[src/rtl/seq_bit_serializer_pkg.sv]
// seq_pkg: shared FSM state encoding and idle-level default for the serial feeder
package seq_pkg;

    typedef enum logic [0:0] {
        SER_IDLE  = 1'b0,
        SER_SHIFT = 1'b1
    } ser_state_t;

    localparam logic SER_IDLE_BIT = 1'b0;

endpackage

[src/rtl/seq_bit_serializer_if.sv]
// seq_bit_serializer_if: valid/ready word handshake feeding the serializer
interface seq_bit_serializer_if #(
    parameter int WIDTH = 8
);

    logic [WIDTH-1:0] in_data;
    logic             in_valid;
    logic             in_ready;

    modport master (output in_data, output in_valid, input in_ready);
    modport slave  (input in_data, input in_valid, output in_ready);

endinterface

[src/rtl/seq_bit_serializer_fifo.sv]
// seq_word_fifo: small word buffer with occupancy count, head-of-queue read and synchronous flush
module seq_word_fifo
    import seq_pkg::*;
#(
    parameter int WIDTH = 8,
    parameter int DEPTH = 4
) (
    input  logic                       clk,
    input  logic                       reset,
    input  logic                       push,
    input  logic                       pop,
    input  logic                       flush,
    input  logic [WIDTH-1:0]           din,
    output logic [WIDTH-1:0]           dout,
    output logic                       full,
    output logic                       empty,
    output logic [$clog2(DEPTH+1)-1:0] count
);

    localparam int AW = $clog2(DEPTH);
    localparam int CW = $clog2(DEPTH + 1);

    logic [WIDTH-1:0] mem_q [DEPTH];
    logic [WIDTH-1:0] mem_d [DEPTH];
    logic [AW-1:0]    wr_ptr_q, wr_ptr_d;
    logic [AW-1:0]    rd_ptr_q, rd_ptr_d;
    logic [CW-1:0]    count_q, count_d;
    logic             do_push, do_pop;

    assign full  = count_q == CW'(DEPTH);
    assign empty = count_q == '0;
    assign count = count_q;
    assign dout  = mem_q[rd_ptr_q];

    // next-state: pointers wrap naturally, occupancy comes from the count so full/empty never alias
    always_comb begin
        do_push  = push && !full && !flush;
        do_pop   = pop && !empty && !flush;
        mem_d    = mem_q;
        if (do_push) mem_d[wr_ptr_q] = din;
        wr_ptr_d = flush ? '0 : wr_ptr_q + AW'(do_push);
        rd_ptr_d = flush ? '0 : rd_ptr_q + AW'(do_pop);
        count_d  = flush ? '0 : count_q + CW'(do_push) - CW'(do_pop);
    end

    // storage and pointer registers
    always_ff @(posedge clk or negedge reset) begin
        if (!reset) begin
            mem_q    <= '{default: '0};
            wr_ptr_q <= '0;
            rd_ptr_q <= '0;
            count_q  <= '0;
        end else begin
            mem_q    <= mem_d;
            wr_ptr_q <= wr_ptr_d;
            rd_ptr_q <= rd_ptr_d;
            count_q  <= count_d;
        end
    end

endmodule

[src/rtl/seq_bit_serializer.sv]
// seq_bit_serializer: buffers parallel words and shifts them out one bit per clock, gap-free
module seq_bit_serializer
    import seq_pkg::*;
#(
    parameter int   WIDTH     = 8,
    parameter int   DEPTH     = 4,
    parameter bit   MSB_FIRST = 1'b1,
    parameter logic IDLE_BIT  = SER_IDLE_BIT
) (
    input  logic                        clk,
    input  logic                        reset,
    seq_bit_serializer_if.slave         in_if,
    input  logic                        flush,
    output logic                        x_out,
    output logic                        x_valid,
    output logic                        busy,
    output logic [$clog2(DEPTH+1)-1:0]  fifo_count
);

    localparam int         BW       = $clog2(WIDTH);
    localparam logic [0:0] ST_IDLE  = SER_IDLE;
    localparam logic [0:0] ST_SHIFT = SER_SHIFT;

    logic [0:0]       state_q, state_d;
    logic [WIDTH-1:0] shreg_q, shreg_d;
    logic [BW-1:0]    bit_cnt_q, bit_cnt_d;
    logic             x_out_q, x_out_d;
    logic             x_valid_q, x_valid_d;
    logic [WIDTH-1:0] fifo_dout;
    logic             fifo_full, fifo_empty;
    logic             push, pop;

    function automatic logic lead_bit(input logic [WIDTH-1:0] w);
        return MSB_FIRST ? w[WIDTH-1] : w[0];
    endfunction

    function automatic logic [WIDTH-1:0] shift_word(input logic [WIDTH-1:0] w);
        return MSB_FIRST ? {w[WIDTH-2:0], 1'b0} : {1'b0, w[WIDTH-1:1]};
    endfunction

    seq_word_fifo #(.WIDTH(WIDTH), .DEPTH(DEPTH)) u_fifo (
        .clk   (clk),
        .reset (reset),
        .push  (push),
        .pop   (pop),
        .flush (flush),
        .din   (in_if.in_data),
        .dout  (fifo_dout),
        .full  (fifo_full),
        .empty (fifo_empty),
        .count (fifo_count)
    );

    assign in_if.in_ready = !fifo_full && !flush;
    assign push           = in_if.in_valid && in_if.in_ready;
    assign pop            = !flush && !fifo_empty && (state_q == ST_IDLE || bit_cnt_q == '0);
    assign x_out          = x_out_q;
    assign x_valid        = x_valid_q;
    assign busy           = state_q == ST_SHIFT || fifo_count != '0;

    // FSM: load the head word while idle or on the last bit (no bubble), otherwise shift or go idle
    always_comb begin
        state_d   = state_q;
        shreg_d   = shreg_q;
        bit_cnt_d = bit_cnt_q;
        x_out_d   = x_out_q;
        x_valid_d = x_valid_q;
        if (flush) begin
            state_d   = ST_IDLE;
            bit_cnt_d = '0;
            x_out_d   = IDLE_BIT;
            x_valid_d = 1'b0;
        end else if (pop) begin
            state_d   = ST_SHIFT;
            shreg_d   = fifo_dout;
            bit_cnt_d = BW'(WIDTH - 1);
            x_out_d   = lead_bit(fifo_dout);
            x_valid_d = 1'b1;
        end else if (state_q == ST_SHIFT && bit_cnt_q != '0) begin
            shreg_d   = shift_word(shreg_q);
            bit_cnt_d = bit_cnt_q - BW'(1);
            x_out_d   = lead_bit(shift_word(shreg_q));
        end else begin
            state_d   = ST_IDLE;
            x_out_d   = IDLE_BIT;
            x_valid_d = 1'b0;
        end
    end

    // shifter and registered serial outputs
    always_ff @(posedge clk or negedge reset) begin
        if (!reset) begin
            state_q   <= ST_IDLE;
            shreg_q   <= '0;
            bit_cnt_q <= '0;
            x_out_q   <= IDLE_BIT;
            x_valid_q <= 1'b0;
        end else begin
            state_q   <= state_d;
            shreg_q   <= shreg_d;
            bit_cnt_q <= bit_cnt_d;
            x_out_q   <= x_out_d;
            x_valid_q <= x_valid_d;
        end
    end

endmodule

[src/flat_wrapper.sv]
// flat-port wrapper written by rule: the top's interface ports become plain ports
module seq_bit_serializer_flat import seq_pkg::*;
#(
    parameter int   WIDTH     = 8,
    parameter int   DEPTH     = 4,
    parameter bit   MSB_FIRST = 1'b1,
    parameter logic IDLE_BIT  = SER_IDLE_BIT
)
  (clk, reset, flush, x_out, x_valid, busy, fifo_count, in_if_in_data, in_if_in_valid, in_if_in_ready);
  seq_bit_serializer_if #(.WIDTH(WIDTH)) in_if_i ();
  input  logic clk;
  input  logic reset;
  input  logic flush;
  output logic x_out;
  output logic x_valid;
  output logic busy;
  output logic [$clog2(DEPTH+1)-1:0] fifo_count;
  input wire logic [$bits(in_if_i.in_data)-1:0] in_if_in_data;
  input wire logic [$bits(in_if_i.in_valid)-1:0] in_if_in_valid;
  output wire logic [$bits(in_if_i.in_ready)-1:0] in_if_in_ready;
  assign in_if_i.in_data = in_if_in_data;
  assign in_if_i.in_valid = in_if_in_valid;
  assign in_if_in_ready = in_if_i.in_ready;
  seq_bit_serializer #(.WIDTH(WIDTH), .DEPTH(DEPTH), .MSB_FIRST(MSB_FIRST), .IDLE_BIT(IDLE_BIT)) u_core (.clk(clk), .reset(reset), .in_if(in_if_i), .flush(flush), .x_out(x_out), .x_valid(x_valid), .busy(busy), .fifo_count(fifo_count));
endmodule
[config.mk]
export PLATFORM = ihp-sg13g2
export DESIGN_NAME = seq_bit_serializer_flat
export DESIGN_NICKNAME = d
export VERILOG_FILES = /design/src/rtl/seq_bit_serializer_pkg.sv /design/src/rtl/seq_bit_serializer_if.sv /design/src/rtl/seq_bit_serializer_fifo.sv /design/src/rtl/seq_bit_serializer.sv /design/src/flat_wrapper.sv
export SDC_FILE = /design/constraint.sdc
export NUM_CORES = 1
export LEC_CHECK = 0
export ABC_CLOCK_PERIOD_IN_PS = 1200
export BUFFER_PORTS_ARGS = -buffer_cell sg13g2_buf_2
export CAP_MARGIN = 20
export CORE_UTILIZATION = 55
export CTS_CLUSTER_DIAMETER = 50
export DETAILED_ROUTE_END_ITERATION = 10
export PLACE_DENSITY = 0.77
export SKIP_LAST_GASP = 1
export SLEW_MARGIN = 20
export SYNTH_ARGS = -nofsm -noshare
export SYNTH_HDL_FRONTEND = slang
export SYNTH_SLANG_ARGS = --single-unit
[constraint.sdc]
create_clock -name clk -period 1.2 [get_ports clk]
set_input_delay 0.12 -clock clk [delete_from_list [all_inputs] [get_ports clk]]
set_output_delay 0.12 -clock clk [all_outputs]
set_load 0.02 [all_outputs]
==> results of run 1 <==
[repair_timing]
item,in CTS,in global routing
setup buffers,4,8
gates resized for setup,0,1
pin swaps,3,3
hold endpoints to repair,0,0
setup endpoints to repair,24,15
[layout make-up]
| type | count | area [µm²] |
|---|---|---|
| clock buffers | 9 | 130.6 |
| inverters | 6 | 32.66 |
| fillers | 370 | 2812 |
| repair buffers | 55 | 471.7 |
| multi-input cells | 130 | 1789 |
| clock inverters | 5 | 27.22 |
| flip-flops and latches | 51 | 2498 |
[kinds of logic after synthesis]
| family | after synthesis |
|---|---|
| compound gates | 23 |
| buf+inv | 19 |
| mux | 43 |
| xor+xnor | 3 |
| flops | 51 |
| simple gates | 61 |
[cell usage in the layout (no fill, tap or decap), drive strengths merged]
| cell type | count |
|---|---|
| a21oi | 6 |
| and4 | 1 |
| or3 | 3 |
| nand3b | 1 |
| xor2 | 1 |
| mux4 | 8 |
| a22oi | 8 |
| mux2 | 35 |
| nand3 | 7 |
| or4 | 2 |
| or2 | 2 |
| dfrbpq | 51 |
| and3 | 2 |
| xnor2 | 2 |
| a21o | 1 |
| o21ai | 7 |
| nor3 | 3 |
| inv | 11 |
| a221oi | 1 |
| nor4 | 1 |
| nand2 | 16 |
| nor2b | 10 |
| buf | 64 |
| nor2 | 9 |
| nand4 | 4 |
[report_power, final]
group	total (mW)	switching (mW)	internal (mW)
Sequential	3.09	0.178	2.91
Clock	0.652	0.363	0.289
Combinational	0.734	0.296	0.438
[routing by layer]
metal | share of wire | vias to the layer above
Metal2 | 0.55 | 800
Metal4 | 0.044 | 0
Metal5 | 0 | -
Metal1 | - | 881
Metal3 | 0.41 | 60
[stage by stage]
stage	setup slack [ps]	cells	hold slack (ps)	area (µm²)
2_1_floorplan	107.9	200	217.0	4456
3_3_place_gp	-158.7	230	274.1	4676
3_5_place_dp	-221.4	230	280.8	4676
4_1_cts	28.72	248	89.90	4884
5_1_grt	9.562	256	79.36	4950
6_report	99.25	256	101.7	4950
[worst paths after layout]
path / start / endpoint / slack (ps) / depth (start not counted)
max: u_core.u_fifo.count[2] / u_core.u_fifo.mem_q[23] / 100 / 6
min: in_if_in_data[6] / u_core.u_fifo.mem_q[30] / 100 / 2
max reg2reg: u_core.u_fifo.count[2] / u_core.u_fifo.mem_q[23] / 100 / 6
min reg2reg: u_core.shreg_q[0] / u_core.shreg_q[0] / 290 / 2
max in group asynchronous: reset / u_core.u_fifo.wr_ptr_q[1] / 770 / 2
min in group asynchronous: reset / u_core.u_fifo.mem_q[30] / 130 / 1
[registers in the layout, summed over array words and instances, names as in the netlist]
| name | flops |
|---|---|
| u_core.bit_cnt_q | 3 |
| u_core.shreg_q | 7 |
| u_core.state_q | 1 |
| u_core.u_fifo.count | 3 |
| u_core.u_fifo.mem_q | 32 |
| u_core.u_fifo.rd_ptr_q | 2 |
| u_core.u_fifo.wr_ptr_q | 2 |
| u_core.x_out | 1 |
==> run_summary.xml, run 1 <==
<?xml version="1.0" encoding="UTF-8"?>
<metrics>
  <group name="route">
    <metric name="metal3WireLength" unit="mm">2.969</metric>
    <metric name="drtIter0Drc" unit="">92</metric>
    <metric name="wl_metal2" unit="mm">4.029</metric>
    <metric name="post_drt_via_cell_ratio" unit="">6.801</metric>
    <metric name="drt_pass1_iterations" unit="">4</metric>
    <metric name="drt-wirelength-per-cell" unit="µm">28.61</metric>
    <metric name="drcViolationCount" unit="">0</metric>
    <metric name="route.final.wire_length" unit="mm">7.323</metric>
    <metric name="final_antenna_net_count" unit="">0</metric>
    <metric name="num_vias" unit="">1741</metric>
    <metric name="metal4_length" unit="µm">324</metric>
  </group>
  <group name="clock_tree">
    <metric name="insertion_delay" unit="ps">230</metric>
    <metric name="cts_tree" unit="">built</metric>
    <metric name="hold_buffers" unit="">0</metric>
    <metric name="clkSlewWorstSetupHoldPaths" unit="ps">50</metric>
    <metric name="tritoncts.num_buffers" unit="">9</metric>
    <metric name="cts_max_path_buffers" unit="">2</metric>
    <metric name="root_buffer_selected_by_cts" unit="">sg13g2_buf_4</metric>
    <metric name="cts.sink_count" unit="">51</metric>
    <metric name="htree_num_levels" unit="">3</metric>
  </group>
  <group name="worst_setup_path">
    <metric name="crit_path_top_delay_cell" unit="">sg13g2_dfrbpq_1</metric>
    <metric name="cp_max_fo" unit="">8</metric>
    <metric name="worst-endpoint-required" unit="ps">1310</metric>
    <metric name="worst_setup_path_start_kind" unit="">flip-flop</metric>
    <metric name="cp_top_family" unit="">buffers and inverters</metric>
    <metric name="timing.critical_path.arrival" unit="ps">1210</metric>
    <metric name="crit_type" unit="">flip-flop to flip-flop</metric>
    <metric name="worstSetupEndpointType" unit="">flip-flop</metric>
    <metric name="critical_path.cell_chain" unit="">nor2b_1 &gt; a21oi_2 &gt; buf_1 &gt; nand4_1 &gt; buf_4 &gt; mux2_1</metric>
    <metric name="cp_slowest_stage_delay" unit="ps">200</metric>
    <metric name="critPathBufInv" unit="">2</metric>
  </group>
  <group name="synthesis">
    <metric name="synthesis.area_per_instance" unit="µm²">22.28</metric>
    <metric name="xor_and_xnor_area_share_after_synthesis" unit="">0.009773</metric>
    <metric name="synth_seq_cells" unit="">51</metric>
    <metric name="synthTopCellsByCount" unit="">51 x sg13g2_dfrbpq_1, 35 x sg13g2_mux2_1, 15 x sg13g2_nand2_1</metric>
    <metric name="syn_inst" unit="">200</metric>
    <metric name="syn-num-nets" unit="">212</metric>
    <metric name="synth.yosys.seq_area_share" unit="">0.5607</metric>
    <metric name="count_leader_synth" unit="">sg13g2_dfrbpq_1</metric>
    <metric name="netlist-cell-type-count" unit="">30</metric>
    <metric name="synth_comb_area_leader" unit="">multiplexers</metric>
    <metric name="synthFlopType" unit="">sg13g2_dfrbpq_1</metric>
    <metric name="synth_top_cells_by_area" unit="">sg13g2_dfrbpq_1 56%, sg13g2_mux2_1 14%, sg13g2_mux4_1 6.8%, sg13g2_nand2_1 2.4%, sg13g2_nor2b_1 2.0%</metric>
    <metric name="synth-simple-area-share" unit="">0.1262</metric>
    <metric name="yosysWarnings" unit="">1</metric>
    <metric name="post-synth-top-area-cell" unit="">sg13g2_dfrbpq_1</metric>
    <metric name="synthMuxAreaShare" unit="">0.2109</metric>
    <metric name="netlist_area" unit="µm²">4456</metric>
    <metric name="area_fraction_in_compound_gates_after_synthesis" unit="">0.05450</metric>
    <metric name="post-synth-top-area-fraction" unit="">0.5607</metric>
  </group>
  <group name="timing">
    <metric name="finalMaxSlewViolations" unit="">0</metric>
    <metric name="worst-slew-pin-transition" unit="ps">232.9</metric>
    <metric name="slew_hr" unit="">0.9071</metric>
    <metric name="post-route-period-util" unit="">0.9173</metric>
    <metric name="shortest_clock_period_the_worst_path_allows_after_layout" unit="ps">1101</metric>
    <metric name="hold_violation_count_in_the_final_report" unit="">0</metric>
    <metric name="final-setup-viol-count" unit="">0</metric>
    <metric name="fmax" unit="MHz">908.5</metric>
    <metric name="rsz0062_at_grt" unit="">false</metric>
    <metric name="fin_skew" unit="ps">6.932</metric>
    <metric name="max_fanout_violation_count" unit="">0</metric>
    <metric name="tns" unit="ps">0</metric>
  </group>
  <group name="power">
    <metric name="total_power" unit="mW">4.476</metric>
    <metric name="ir_worst_vdd" unit="mV">4.971</metric>
    <metric name="leakage" unit="nW">204.3</metric>
    <metric name="power.density" unit="nW/µm²">904.3</metric>
  </group>
  <group name="global_routing">
    <metric name="grt_antenna_before_repair" unit="">0</metric>
    <metric name="grt.metal4_usage" unit="">0.005500</metric>
    <metric name="grt_most_used_layer" unit="">Metal2</metric>
    <metric name="grt_util_metal3" unit="">0.09677</metric>
    <metric name="grtUsageTotal" unit="">0.06877</metric>
    <metric name="groute.layer.metal2.usage" unit="">0.1852</metric>
    <metric name="grt_pass1_wl" unit="mm">11.83</metric>
    <metric name="grt_pass1_vias" unit="">1827</metric>
    <metric name="globalRoute.totalOverflow" unit="">0</metric>
    <metric name="largest_net_degree_at_the_start_of_global_routing" unit="">9</metric>
  </group>
  <group name="cells_and_area">
    <metric name="finalCoreUtilization" unit="">0.6377</metric>
    <metric name="flow.area_growth_from_synthesis" unit="%">11.07</metric>
    <metric name="diodes" unit="">0</metric>
    <metric name="final_layout_size_suffix_gt1_frac" unit="">0.1484</metric>
    <metric name="finalNetCount" unit="">265</metric>
  </group>
  <group name="floorplanning">
    <metric name="floorplan.die_area" unit="µm²">15630</metric>
    <metric name="design.core.area" unit="µm²">7762</metric>
    <metric name="tap-cell-count" unit="">0</metric>
    <metric name="fp.dieW" unit="µm">125.0</metric>
    <metric name="io_pins" unit="">19</metric>
    <metric name="vertical_extent_of_the_die" unit="µm">125.0</metric>
    <metric name="floorplan.rows" unit="">23</metric>
    <metric name="initial_core_util" unit="">0.5741</metric>
  </group>
  <group name="placement">
    <metric name="placement.io_buffers" unit="">18</metric>
    <metric name="detailedPlacementHpwl" unit="mm">5.381</metric>
    <metric name="place.gp.congestion" unit="">0.4553</metric>
  </group>
  <group name="run">
    <metric name="timing.max_cap.violations" unit="">0</metric>
  </group>
  <group name="run_status">
    <metric name="run_status" unit="">complete, no violations</metric>
  </group>
  <group name="min_path">
    <metric name="worst_hold_path_type" unit="">input pin to flip-flop</metric>
  </group>
</metrics>
Note: power is estimated with default switching activity, not from simulation.
==> run 2, diff against run 1 <==
Settings changed: CORE_UTILIZATION 55 to 43, PLACE_DENSITY 0.77 to 0.62, SETUP_SLACK_MARGIN set to 0.15.
==> run 2 against run 1 <==
Core utilization decreased by 12 points. Combinational power increased by 3%. Non-clock buffer count increased by 8. Sequential share of layout area decreased by 1.5 points. First-iteration DRC count increased by 8.7%. Critical endpoint unchanged. Highest routed layer unchanged.
==> run_summary.xml, run 2 (synthesis results as in run 1) <==
<?xml version="1.0" encoding="UTF-8"?>
<metrics>
  <group name="clock_tree">
    <metric name="cts_max_path_buffers" unit="">2</metric>
    <metric name="insertion_delay" unit="ps">230</metric>
    <metric name="tritoncts.num_buffers" unit="">9</metric>
    <metric name="root_buffer_selected_by_cts" unit="">sg13g2_buf_4</metric>
    <metric name="htree_num_levels" unit="">3</metric>
    <metric name="cts.sink_count" unit="">51</metric>
    <metric name="clkSlewWorstSetupHoldPaths" unit="ps">50</metric>
    <metric name="hold_buffers" unit="">0</metric>
    <metric name="cts_tree" unit="">built</metric>
  </group>
  <group name="cells_and_area">
    <metric name="mostFrequentLayoutCell" unit="">sg13g2_dfrbpq_1</metric>
    <metric name="final_layout_size_suffix_gt1_frac" unit="">0.1880</metric>
    <metric name="fillers" unit="">555</metric>
    <metric name="diodes" unit="">0</metric>
    <metric name="largest_register_ffs" unit="">32</metric>
    <metric name="finalNetCount" unit="">273</metric>
    <metric name="final_cell_mix" unit="">49 x sg13g2_dfrbpq_1, 35 x sg13g2_mux2_1, 34 x sg13g2_buf_1, 24 x sg13g2_buf_2, 15 x sg13g2_nand2_1</metric>
    <metric name="layout.cells.non_filler" unit="">266</metric>
    <metric name="reg.largest.list" unit="">u_core.u_fifo.mem_q: 32 flops, u_core.shreg_q: 7 flops</metric>
    <metric name="finalCoreUtilization" unit="">0.5128</metric>
    <metric name="top_register" unit="">u_core.u_fifo.mem_q</metric>
    <metric name="post_layout_inst_area" unit="µm²">5104</metric>
    <metric name="flow.area_growth_from_synthesis" unit="%">14.54</metric>
  </group>
  <group name="timing">
    <metric name="finalMaxSlewViolations" unit="">0</metric>
    <metric name="shortest_clock_period_the_worst_path_allows_after_layout" unit="ps">1061</metric>
    <metric name="fin_skew" unit="ps">4.160</metric>
    <metric name="slew_hr" unit="">0.9104</metric>
    <metric name="rsz0062_at_grt" unit="">true</metric>
    <metric name="worst-slew-pin-transition" unit="ps">224.6</metric>
    <metric name="post-route-period-util" unit="">0.8840</metric>
    <metric name="max_fanout_violation_count" unit="">0</metric>
    <metric name="final-setup-viol-count" unit="">0</metric>
    <metric name="hold_violation_count_in_the_final_report" unit="">0</metric>
    <metric name="fmax" unit="MHz">942.7</metric>
  </group>
  <group name="min_path">
    <metric name="worst_hold_path_type" unit="">input pin to flip-flop</metric>
    <metric name="min-delay-start" unit="">in_if_in_data[4]</metric>
    <metric name="worst_hold_path.num_cells" unit="">2</metric>
  </group>
  <group name="power">
    <metric name="power.density" unit="nW/µm²">884.1</metric>
    <metric name="comb_power_share" unit="">0.167</metric>
    <metric name="switching_share" unit="">0.1823</metric>
    <metric name="p_int" unit="mW">3.689</metric>
    <metric name="ir_worst_vdd" unit="mV">5.712</metric>
    <metric name="p_switching" unit="µW">822.8</metric>
    <metric name="pwr-share-seq" unit="">0.683</metric>
    <metric name="p_clk_frac" unit="">0.150</metric>
    <metric name="leakage" unit="nW">332.3</metric>
    <metric name="total_power" unit="mW">4.513</metric>
  </group>
  <group name="placement">
    <metric name="postPlaceCellArea" unit="µm²">4752</metric>
    <metric name="detailedPlacementHpwl" unit="mm">4.935</metric>
    <metric name="place.gp.congestion" unit="">0.4577</metric>
    <metric name="placement.io_buffers" unit="">18</metric>
    <metric name="dp_cells" unit="">237</metric>
  </group>
  <group name="floorplanning">
    <metric name="initial_core_util" unit="">0.4477</metric>
    <metric name="design.core.area" unit="µm²">9954</metric>
    <metric name="vertical_extent_of_the_die" unit="µm">136.8</metric>
    <metric name="floorplan.die_area" unit="µm²">18710</metric>
    <metric name="fp.dieW" unit="µm">136.8</metric>
    <metric name="tap-cell-count" unit="">0</metric>
    <metric name="floorplan.rows" unit="">26</metric>
    <metric name="io_pins" unit="">19</metric>
  </group>
  <group name="worst_setup_path">
    <metric name="worst-endpoint-required" unit="ps">1310</metric>
    <metric name="cpMostUsedCell" unit="">sg13g2_buf_8</metric>
    <metric name="crit_path_start" unit="">u_core.u_fifo.count[2]</metric>
    <metric name="reg2reg_from" unit="">u_core.u_fifo.count[2]</metric>
    <metric name="worstSetupEndpointType" unit="">flip-flop</metric>
    <metric name="timing.critical_path.arrival" unit="ps">1170</metric>
    <metric name="cp_slowest_stage_delay" unit="ps">190</metric>
    <metric name="critical_path.cell_chain" unit="">nor2b_2 &gt; a21oi_2 &gt; buf_8 &gt; nand4_1 &gt; buf_8 &gt; mux2_1</metric>
    <metric name="cp_max_fo" unit="">8</metric>
    <metric name="crit_type" unit="">flip-flop to flip-flop</metric>
    <metric name="crit_path_top_delay_cell" unit="">sg13g2_dfrbpq_2</metric>
    <metric name="worst_setup_path_start_kind" unit="">flip-flop</metric>
    <metric name="rr_worst_depth" unit="">6</metric>
  </group>
  <group name="route">
    <metric name="post_drt_via_cell_ratio" unit="">6.316</metric>
    <metric name="drtIter0Drc" unit="">100</metric>
    <metric name="route.final.wire_length" unit="mm">7.220</metric>
    <metric name="drcViolationCount" unit="">0</metric>
    <metric name="drt_pass1_iterations" unit="">4</metric>
    <metric name="num_vias" unit="">1680</metric>
    <metric name="drt-wirelength-per-cell" unit="µm">27.14</metric>
    <metric name="final_antenna_net_count" unit="">0</metric>
  </group>
  <group name="global_routing">
    <metric name="grt_pass1_wl" unit="mm">11.27</metric>
    <metric name="grtUsageTotal" unit="">0.05323</metric>
    <metric name="globalRoute.totalOverflow" unit="">0</metric>
    <metric name="grt_pass1_vias" unit="">1777</metric>
    <metric name="largest_net_degree_at_the_start_of_global_routing" unit="">9</metric>
    <metric name="grt_antenna_before_repair" unit="">0</metric>
  </group>
  <group name="run">
    <metric name="timing.max_cap.violations" unit="">0</metric>
  </group>
  <group name="run_status">
    <metric name="run_status" unit="">complete, no violations</metric>
  </group>
</metrics>
[run 2: changes by cell type in the layout (fill, tap and decap cells not counted), sizes merged]
cell,before,now
buf,64,74
[run 2: what timing repair did]
item                       4_1_cts  5_1_grt
setup buffers                    2       11
gates resized for setup          6        6
setup endpoints to repair       40       38
pin swaps                        3        4
[run 2: final timing paths]
| kind | to | slack [ps] |
|---|---|---|
| max in group asynchronous | u_core.shreg_q[3] | 700 |
| min in group asynchronous | u_core.u_fifo.mem_q[26] | 130 |
| max reg2reg | u_core.u_fifo.mem_q[23] | 140 |
| max | u_core.u_fifo.mem_q[23] | 140 |
| min | u_core.u_fifo.mem_q[4] | 90 |
| min reg2reg | u_core.shreg_q[0] | 290 |
[run 2: power by group through the flow]
stage	Combinational (mW)	Sequential, mW	Clock (mW)
2_1_floorplan	0.563	3.06	0
3_3_place_gp	0.703	3.11	0
3_5_place_dp	0.712	3.11	0
4_1_cts	0.732	3.08	0.699
5_1_grt	0.830	3.12	0.774
6_report	0.753	3.08	0.679
[run 2: critical path, delay by kind of cell, from the launching register on]
family | cells | cell delay, ps
buf+inv | 2 | 250
simple gates | 2 | 260
flops | 1 | 190
mux | 1 | 140
compound gates | 1 | 100
[run 2: through the flow]
stage               setup TNS [ps]  setup WS (ps)  hold slack [ps]
floorplan                        0          155.2            217.0
finish                           0          139.2            94.59
global placement             -1066         -135.2            275.6
global route                     0          77.50            79.46
detailed placement           -1095         -144.9            276.5
CTS                              0          150.7            89.29
[run 2: layer usage]
metal   GRT usage  routed length, µm  vias to the layer above  part of all wire
Metal3    0.08791               3316                        4              0.46
Metal2     0.1301               3892                      778              0.54
Metal1          -                  -                      898                 -
Metal5          0                  0                        -                 0
Metal4          0                 12                        0            0.0017
[run 2: layout make-up]
type	count	area (µm²)	share of cell area
Multi-Input combinational cell	130	1809	0.3544
Clock buffer	11	145.2	0.02844
Inverter	6	32.66	0.006399
Clock inverter	5	27.22	0.005332
Sequential cell	51	2502	0.4902
Timing Repair Buffer	63	587.9	0.1152
==> run 3, diff against run 2 <==
Settings changed: RECOVER_POWER set to 25.
==> run 3 against run 2 <==
Hold slack barely moved. Sequential power barely moved. First-iteration DRC count fell by 3.0%. Critical path depth did not move. Core utilization fell by 0.055 points. Non-clock buffer count did not move. Die area did not move. Clock skew barely moved. Maximum frequency barely moved. Critical endpoint unchanged. Largest cell class unchanged. Largest power group unchanged.
==> run_summary.xml, run 3 (synthesis results as in run 1) <==
<?xml version="1.0" encoding="UTF-8"?>
<metrics>
  <group name="worst_setup_path">
    <metric name="critical_path.cell_chain" unit="">nor2b_2 &gt; a21oi_2 &gt; buf_8 &gt; nand4_1 &gt; buf_8 &gt; mux2_1</metric>
    <metric name="cp_top_family" unit="">simple AND/OR/NAND/NOR gates</metric>
    <metric name="worst_setup_path_start_kind" unit="">flip-flop</metric>
    <metric name="crit_path_top_delay_cell" unit="">sg13g2_dfrbpq_2</metric>
    <metric name="crit_type" unit="">flip-flop to flip-flop</metric>
    <metric name="timing.rr.end" unit="">u_core.u_fifo.mem_q[23]</metric>
    <metric name="worst-endpoint-required" unit="ps">1310</metric>
    <metric name="critPathBufInv" unit="">2</metric>
    <metric name="cpMostUsedCell" unit="">sg13g2_buf_8</metric>
    <metric name="reg2reg_from" unit="">u_core.u_fifo.count[2]</metric>
    <metric name="cp_slowest_stage_delay" unit="ps">190</metric>
    <metric name="timing.critical_path.arrival" unit="ps">1170</metric>
    <metric name="cp_max_fo" unit="">8</metric>
    <metric name="worstSetupEndpointType" unit="">flip-flop</metric>
    <metric name="setup.reg_to_reg.worst_slack" unit="ps">140</metric>
    <metric name="rr_worst_depth" unit="">6</metric>
  </group>
  <group name="floorplanning">
    <metric name="design.core.area" unit="µm²">9954</metric>
    <metric name="vertical_extent_of_the_die" unit="µm">136.8</metric>
    <metric name="floorplan.die_area" unit="µm²">18710</metric>
    <metric name="io_pins" unit="">19</metric>
    <metric name="tap-cell-count" unit="">0</metric>
    <metric name="fp.dieW" unit="µm">136.8</metric>
    <metric name="initial_core_util" unit="">0.4477</metric>
    <metric name="floorplan.rows" unit="">26</metric>
  </group>
  <group name="global_routing">
    <metric name="largest_net_degree_at_the_start_of_global_routing" unit="">9</metric>
    <metric name="grt_antenna_before_repair" unit="">0</metric>
    <metric name="grtUsageTotal" unit="">0.05323</metric>
    <metric name="globalRoute.totalOverflow" unit="">0</metric>
    <metric name="grt_pass1_wl" unit="mm">11.27</metric>
    <metric name="grt_pass1_vias" unit="">1777</metric>
  </group>
  <group name="timing">
    <metric name="fin_skew" unit="ps">4.160</metric>
    <metric name="slew_hr" unit="">0.9103</metric>
    <metric name="hold_violation_count_in_the_final_report" unit="">0</metric>
    <metric name="post-route-period-util" unit="">0.8833</metric>
    <metric name="worst-slew-pin-transition" unit="ps">224.8</metric>
    <metric name="rsz0062_at_grt" unit="">true</metric>
    <metric name="fmax" unit="MHz">943.4</metric>
    <metric name="max_fanout_violation_count" unit="">0</metric>
    <metric name="shortest_clock_period_the_worst_path_allows_after_layout" unit="ps">1060</metric>
    <metric name="final-setup-viol-count" unit="">0</metric>
    <metric name="finalMaxSlewViolations" unit="">0</metric>
  </group>
  <group name="cells_and_area">
    <metric name="reg.largest.list" unit="">u_core.u_fifo.mem_q: 32 flops, u_core.shreg_q: 7 flops</metric>
    <metric name="flow.area_growth_from_synthesis" unit="%">14.41</metric>
    <metric name="top_register" unit="">u_core.u_fifo.mem_q</metric>
    <metric name="final_layout_size_suffix_gt1_frac" unit="">0.1767</metric>
    <metric name="mostFrequentLayoutCell" unit="">sg13g2_dfrbpq_1</metric>
    <metric name="largest_register_ffs" unit="">32</metric>
    <metric name="layout.cells.non_filler" unit="">266</metric>
    <metric name="diodes" unit="">0</metric>
    <metric name="finalNetCount" unit="">273</metric>
    <metric name="final_cell_mix" unit="">49 x sg13g2_dfrbpq_1, 37 x sg13g2_buf_1, 35 x sg13g2_mux2_1, 21 x sg13g2_buf_2, 15 x sg13g2_nand2_1</metric>
    <metric name="finalCoreUtilization" unit="">0.5122</metric>
  </group>
  <group name="route">
    <metric name="wl_metal2" unit="mm">3.892</metric>
    <metric name="post_drt_via_cell_ratio" unit="">6.305</metric>
    <metric name="drtIter0Drc" unit="">97</metric>
    <metric name="route.final.wire_length" unit="mm">7.212</metric>
    <metric name="final_antenna_net_count" unit="">0</metric>
    <metric name="drcViolationCount" unit="">0</metric>
    <metric name="metal3WireLength" unit="mm">3.307</metric>
    <metric name="num_vias" unit="">1677</metric>
    <metric name="drt-wirelength-per-cell" unit="µm">27.11</metric>
    <metric name="metal4_length" unit="µm">12</metric>
    <metric name="drt_pass1_iterations" unit="">4</metric>
  </group>
  <group name="clock_tree">
    <metric name="insertion_delay" unit="ps">230</metric>
    <metric name="cts_max_path_buffers" unit="">2</metric>
    <metric name="root_buffer_selected_by_cts" unit="">sg13g2_buf_4</metric>
    <metric name="cts_tree" unit="">built</metric>
    <metric name="tritoncts.num_buffers" unit="">9</metric>
    <metric name="clkSlewWorstSetupHoldPaths" unit="ps">50</metric>
    <metric name="cts.sink_count" unit="">51</metric>
    <metric name="htree_num_levels" unit="">3</metric>
  </group>
  <group name="placement">
    <metric name="placement.io_buffers" unit="">18</metric>
    <metric name="detailedPlacementHpwl" unit="mm">4.935</metric>
    <metric name="dp_cells" unit="">237</metric>
    <metric name="place.gp.congestion" unit="">0.4577</metric>
  </group>
  <group name="power">
    <metric name="leakage" unit="nW">332.1</metric>
    <metric name="power.density" unit="nW/µm²">884.7</metric>
    <metric name="ir_worst_vdd" unit="mV">5.712</metric>
  </group>
  <group name="run_status">
    <metric name="run_status" unit="">complete, no violations</metric>
  </group>
  <group name="min_path">
    <metric name="min-delay-start" unit="">in_if_in_data[4]</metric>
    <metric name="worst_hold_path_type" unit="">input pin to flip-flop</metric>
    <metric name="hold_path_end" unit="">u_core.u_fifo.mem_q[4]</metric>
    <metric name="worst_hold_path.num_cells" unit="">2</metric>
  </group>
  <group name="run">
    <metric name="timing.max_cap.violations" unit="">0</metric>
  </group>
</metrics>
## run 3: changes by cell type in the layout (fill, tap and decap cells not counted)
cell,change
sg13g2_buf_2,-3
sg13g2_buf_1,+3
## run 3: report_power, final
part           switching, mW  total (mW)  internal, mW
Clock                  0.371       0.679         0.308
Combinational          0.282       0.751         0.468
Sequential             0.169        3.08          2.91
## run 3: cell type report
class	count	area, µm²
Clock buffer	11	145.2
Clock inverter	5	27.22
Fill cell	557	4855
Inverter	6	32.66
Multi-Input combinational cell	130	1809
Sequential cell	51	2502
Timing Repair Buffer	63	582.4
## run 3: how the worst max path moves through the flow
stage | start | to | slack [ps] | cells after the start
2_1_floorplan | u_core.u_fifo.count[0] | u_core.u_fifo.mem_q[16] | 160 | 5
3_3_place_gp | u_core.u_fifo.count[2] | u_core.u_fifo.mem_q[0] | -140 | 4
3_5_place_dp | u_core.u_fifo.count[2] | u_core.u_fifo.mem_q[5] | -140 | 4
4_1_cts | u_core.u_fifo.count[2] | u_core.u_fifo.mem_q[23] | 150 | 6
5_1_grt | u_core.u_fifo.count[2] | u_core.u_fifo.mem_q[23] | 80 | 6
6_report | u_core.u_fifo.count[2] | u_core.u_fifo.mem_q[23] | 140 | 6
## run 3: routing by layer
metal,part of all wire,vias to the layer above,GRT usage
Metal1,-,898,-
Metal2,0.54,775,0.1301
Metal3,0.46,4,0.08791
Metal4,0.0017,0,0
Metal5,0,-,0
## run 3: metrics by stage
stage	setup TNS [ps]	hold WS, ps	area, µm²	worst slack [ps]	total power [mW]
3_3_place_gp	-1066	275.6	4752	-135.2	3.811
3_5_place_dp	-1095	276.5	4752	-144.9	3.824
5_1_grt	0	79.46	5098	77.50	4.720
6_report	0	94.61	5098	140.1	4.511
4_1_cts	0	89.29	4986	150.7	4.511
2_1_floorplan	0	217.0	4460	155.2	3.620
## run 3: timing repair
item	CTS	global route
pin swaps	3	4
setup endpoints to repair	40	38
gates resized for setup	6	6
hold endpoints to repair	0	0
setup buffers	2	11
hold buffers	0	0
